`config.mk`:
```
export PLATFORM = asap7
export DESIGN_NAME = sram_port_arbiter
export DESIGN_NICKNAME = d
export VERILOG_FILES = /design/src/rtl/sram_port_arbiter.sv
export SDC_FILE = /design/constraint.sdc
export NUM_CORES = 1
export LEC_CHECK = 0
export BUFFER_PORTS_ARGS = -buffer_cell BUFx2_ASAP7_75t_R
export CAP_MARGIN = 25
export CORE_ASPECT_RATIO = 0.5
export CORE_MARGIN = 0.5
export CORE_UTILIZATION = 45
export CORNER = WC
export DETAILED_ROUTE_END_ITERATION = 8
export PLACE_DENSITY_LB_ADDON = 0.25
export SLEW_MARGIN = 0
export SYNTH_ARGS = -nofsm -noshare
export SYNTH_HDL_FRONTEND = slang
export SYNTH_SLANG_ARGS = --single-unit
```
`constraint.sdc`:
```
# times in ps, capacitances in fF
create_clock -name cpu_clk_50M -period 910 [get_ports cpu_clk_50M]
set_clock_uncertainty 15 [all_clocks]
set_input_delay 182 -clock cpu_clk_50M [delete_from_list [all_inputs] [get_ports cpu_clk_50M]]
set_output_delay 182 -clock cpu_clk_50M [all_outputs]
set_load 10 [all_outputs]
```
`src/rtl/sram_port_arbiter.sv`:
```
// Shares the single-ported external SRAM between instruction fetch and the
// memory stage; fixed-length accesses, one-cycle acks, per-stage stall requests.
module sram_port_arbiter #(
  parameter int ADDR_W        = 20,
  parameter int ACCESS_CYCLES = 2
) (
  input  logic              cpu_clk_50M,
  input  logic              cpu_rst_n,
  input  logic              flush,
  input  logic              if_req,
  input  logic [ADDR_W-1:0] if_addr,
  output logic              if_ack,
  output logic [31:0]       if_rdata,
  input  logic              mem_req,
  input  logic              mem_we,
  input  logic [3:0]        mem_be,
  input  logic [ADDR_W-1:0] mem_addr,
  input  logic [31:0]       mem_wdata,
  output logic              mem_ack,
  output logic [31:0]       mem_rdata,
  output logic              stall_req_if,
  output logic              stall_req_mem,
  output logic              sram_ce,
  output logic              sram_we,
  output logic [3:0]        sram_be,
  output logic [ADDR_W-1:0] sram_addr,
  output logic [31:0]       sram_wdata,
  input  logic [31:0]       sram_rdata
);

  typedef enum logic [1:0] {IDLE = 2'd0, IF_ACC = 2'd1, MEM_ACC = 2'd2} state_t;

  localparam logic [3:0] CNT_LOAD = 4'(ACCESS_CYCLES - 1);

  state_t     state, state_next;
  logic [3:0] cnt;
  logic       last_grant;
  logic       flush_seen;
  logic       if_elig, mem_elig;
  logic       grant_if, grant_mem, access_done;

  assign stall_req_if  = if_req & ~if_ack;
  assign stall_req_mem = mem_req & ~mem_ack;

  // A requester in its ack cycle is not eligible, so a held req is never re-granted;
  // under contention the side that did not win last time is preferred.
  always_comb begin
    if_elig     = if_req & ~if_ack & ~flush;
    mem_elig    = mem_req & ~mem_ack;
    grant_if    = 1'b0;
    grant_mem   = 1'b0;
    access_done = 1'b0;
    state_next  = state;
    case (state)
      IDLE: begin
        if (mem_elig && (!if_elig || !last_grant)) begin
          grant_mem  = 1'b1;
          state_next = MEM_ACC;
        end else if (if_elig) begin
          grant_if   = 1'b1;
          state_next = IF_ACC;
        end
      end
      IF_ACC, MEM_ACC: begin
        if (cnt == 4'd0) begin
          access_done = 1'b1;
          state_next  = IDLE;
        end
      end
      default: state_next = IDLE;
    endcase
  end

  always_ff @(posedge cpu_clk_50M or negedge cpu_rst_n) begin
    if (!cpu_rst_n) state <= IDLE;
    else            state <= state_next;
  end

  // A flush seen in any IF_ACC cycle (including the last) drops the fetch result.
  always_ff @(posedge cpu_clk_50M or negedge cpu_rst_n) begin
    if (!cpu_rst_n) begin
      cnt        <= 4'd0;
      last_grant <= 1'b0;
      flush_seen <= 1'b0;
      if_ack     <= 1'b0;
      mem_ack    <= 1'b0;
      if_rdata   <= 32'd0;
      mem_rdata  <= 32'd0;
      sram_ce    <= 1'b0;
      sram_we    <= 1'b0;
      sram_be    <= 4'd0;
      sram_addr  <= '0;
      sram_wdata <= 32'd0;
    end else begin
      if_ack  <= 1'b0;
      mem_ack <= 1'b0;
      if (grant_if) begin
        sram_ce    <= 1'b1;
        sram_we    <= 1'b0;
        sram_be    <= 4'hF;
        sram_addr  <= if_addr;
        cnt        <= CNT_LOAD;
        last_grant <= 1'b0;
      end else if (grant_mem) begin
        sram_ce    <= 1'b1;
        sram_we    <= mem_we;
        sram_be    <= mem_be;
        sram_addr  <= mem_addr;
        sram_wdata <= mem_wdata;
        cnt        <= CNT_LOAD;
        last_grant <= 1'b1;
      end else if (access_done) begin
        sram_ce    <= 1'b0;
        sram_we    <= 1'b0;
        sram_be    <= 4'd0;
        flush_seen <= 1'b0;
        if (state == IF_ACC) begin
          if (!(flush_seen || flush)) begin
            if_ack   <= 1'b1;
            if_rdata <= sram_rdata;
          end
        end else begin
          mem_ack <= 1'b1;
          if (!sram_we) mem_rdata <= sram_rdata;
        end
      end else if (state != IDLE) begin
        cnt <= cnt - 4'd1;
        if (state == IF_ACC && flush) flush_seen <= 1'b1;
      end
    end
  end

endmodule

```
==> impl_results.md <==
- Hold depth: 3
- Post-Layout Cell Count: between 1000 and 1500
- Number of global-route vias before repair: 6061
- R2r startpoint: cnt[0]
- Syn Area/Cell: approximately 0.15 sq um
- Worst stage delay on the critical path: roughly 160 ps
- Area of the multi-input gates: ~27 sq um
- WL/cell: 1.72 um
- Vias: 6327
- Die area: between 200 and 250 sq um
- Clock latency on the worst-skew pair: 122 ps
- I/O pins: between 200 and 250
- Worst Tran Pin Value: 275 ps
- Combinational cell fraction of total power: 55.4%
- Top post-synthesis cells by area: DFFASRHQNx1, INVx1, AO21x1
- Post-CTS resize count: 0
- Cell taking the most area after synthesis: DFFASRHQNx1
- VDD IR max: 2570 uV
- Reg clk slew, reported paths: 21 ps
- Slew Viols, Final: 0
- CP Cell Sequence: AND4x1 -> AND4x1 -> BUFx5 -> NOR2x1 -> AO21x1
- RSZ-0062 raised after global routing: no
- Post-CTS setup repair buffer count: 0
- Die width: approximately 20 um
- Mapped Cells: 565
- GP Congestion: 0.553
- Yosys cell types: 27
- Pint: 486 uW
- HP Class: in -> reg
- DRT Pass-1 Iters: 3
- Fin util: between 60 and 70%
- Initial Util: 45.3%
- Total core area: 189 sq um
- Fraction of layout cells with a size suffix above 1: a little under two fifths
- Cell repeated most along the worst path: AND4x1
- Root Buffer: BUFx4
- Setup CP Type: reg -> reg
- Pleak: just over 1 uW
- Hold buffer count at CTS: 0
- Grt ovf: 0
- CTS tree: built
- Worst slew margin: 14.2%
- Status: complete, no violations
- Largest net degree at the start of global routing: 91
- Row count: 36
- Gr usage total: 9.84%
- Clk buf depth: 2
- Crit path max fanout: 28
- Seq pwr share: 29.9%
- Final hold violations: 0
- Yosys warns: 1
- Hold path startpoint: mem_we
- DR vias/cell: 6.25
- Register area: 50.0 sq um
- H-tree depth: 4
- # DRC: 0
- FF+latch count, synth: roughly 130
- Crit path launch type: register
- Setup WS pre-CTS: 310 ps
- R2R depth: 5
- Area delta synth->final: 32.3%
- Clk network pwr share: 14.7%
- Peak Freq: 1.63 GHz
- First-pass GRT wire length: 2.80 mm
- Die height: roughly 11 um
- HPWL Detailed: approximately 1.3 mm
- Final WS setup: 298 ps
- Clock period minus worst slack: 612 ps
- Worst Path Arrival: 706 ps
- Synthesized area: between 80 and 90 sq um
- Reported max-cap violation count: 0
- Post-synthesis sequential area ratio: 58.2%
- Final TNS setup: 0 ps
- Final period util: between 60 and 70%
- # clock sinks: 132
- Sw Ratio: 47.7%
- CP max-delay cell: AND4x1
- Fill count: 1027
- Yosys top cell area share: between 50% and 60%
- Cell Pwr Density: 8190 nW/um^2
- Setup crit end kind: register
- ANT cells: 0
- Worst Setup SP: cnt[0]
- Setup violators final: 0
- Placed Cells: 981
- Antenna Violating Nets Remaining: 0
- Post-Route WL: 1.75 mm
- TritonCTS Buffers: 17
- # nets final: approximately 1000
- P_sw: about 440 uW
- FFs w/ async S/R, synth: 100%
- Critical Path RT: 1004 ps
- IO Port Bufs: 239
- Ys flop type: DFFASRHQNx1
- DR iter-0 viols: around 110
==> logic make-up after synthesis <==
group / after synthesis / synth area share [%]
buffers and inverters: 166 / 10.7
AND/OR/NAND/NOR: 126 / 13.2
flip-flops: 132 / 58.2
AO/OA/AOI/OAI: 139 / 17.6
XOR/XNOR: 1 / 0.187
other: 1 / 0.0509
==> area by class of cell <==
| type | instances | area share [%] |
|---|---|---|
| clock inverter | 6 | 0.410 |
| clock buffer | 26 | 4.15 |
| multi-input combinational | 266 | 23.4 |
| tie | 132 | 5.08 |
| timing repair buffer | 244 | 15.9 |
| tap | 72 | 1.85 |
| sequential | 132 | 44.0 |
| inverter | 135 | 5.19 |
==> cell usage in the layout, fill, tap and decap left out, types with 3 or more instances in the layout <==
cell type	Yosys	layout
NOR2x1	67	67
NAND2x1	37	37
INVx1	135	135
OA21x2	38	38
DFFASRHQNx1	132	132
AND4x1	5	5
OA222x2	20	20
AND2x2	6	6
OA211x2	3	3
OA22x2	4	4
OR3x1	3	3
INVx3	0	4
BUFx10	0	19
BUFx5	0	3
TIEHIx1	1	132
BUFx2	15	241
AO21x1	67	67
BUFx8	0	3
==> critical path, delay by kind of cell (launching register included) <==
family                 cells  cell delay (ps)
AOI/OAI and AO/OA          1               38
buffers and inverters      1              112
DFF                        1              115
and+or+nand+nor            3              308
==> routing by layer <==
metal  track usage, %  vias up  wire length, um
M3               19.0      447              827
M6                  0        0                0
M1                  -     2372                -
M2               21.0     3339              622
M5               4.45        0              111
M7                  0        -                0
M4               4.31      169              184
==> final timing paths <==
path	slack (ps)	endpoint
max	298	mem_rdata[5]
min in group asynchronous	84	if_rdata[29]
max in group asynchronous	555	mem_rdata[27]
min reg2reg	76	flush_seen
max reg2reg	298	mem_rdata[5]
min	72	sram_we
==> stage by stage <==
stage / total power, uW / area, sq um / hold WS (ps)
global route: 958 / 114 / 64.0
CTS: 935 / 114 / 67.6
global placement: 793 / 109 / 75.5
finish: 931 / 114 / 71.8
detailed placement: 797 / 109 / 74.5
floorplan: 705 / 91.6 / 71.1
==> flip-flops by register name, summed over array words and instances (netlist names) <==
register	flops
sram_we	1
mem_ack	1
flush_seen	1
sram_be	4
sram_addr	20
sram_ce	1
state	2
cnt	4
if_ack	1
mem_rdata	32
sram_wdata	32
last_grant	1
if_rdata	32
==> power groups by stage <==
stage | sequential [uW] | clock [uW] | combinational, uW
after floorplan | 271 | 0 | 433
after global placement | 281 | 0 | 512
after detailed placement | 281 | 0 | 517
after CTS | 279 | 139 | 517
after global routing | 283 | 144 | 532
final | 279 | 137 | 516
==> cells in the mapped netlist (all sizes together) (4+ instances only) <==
cell,count
OA222,20
AO21,67
INV,135
DFFASRHQN,132
NAND2,37
AND4,5
OA22,4
OA21,38
BUF,31
NOR2,67
AND2,6
No activity file was read; power rests on OpenSTA's default activity.
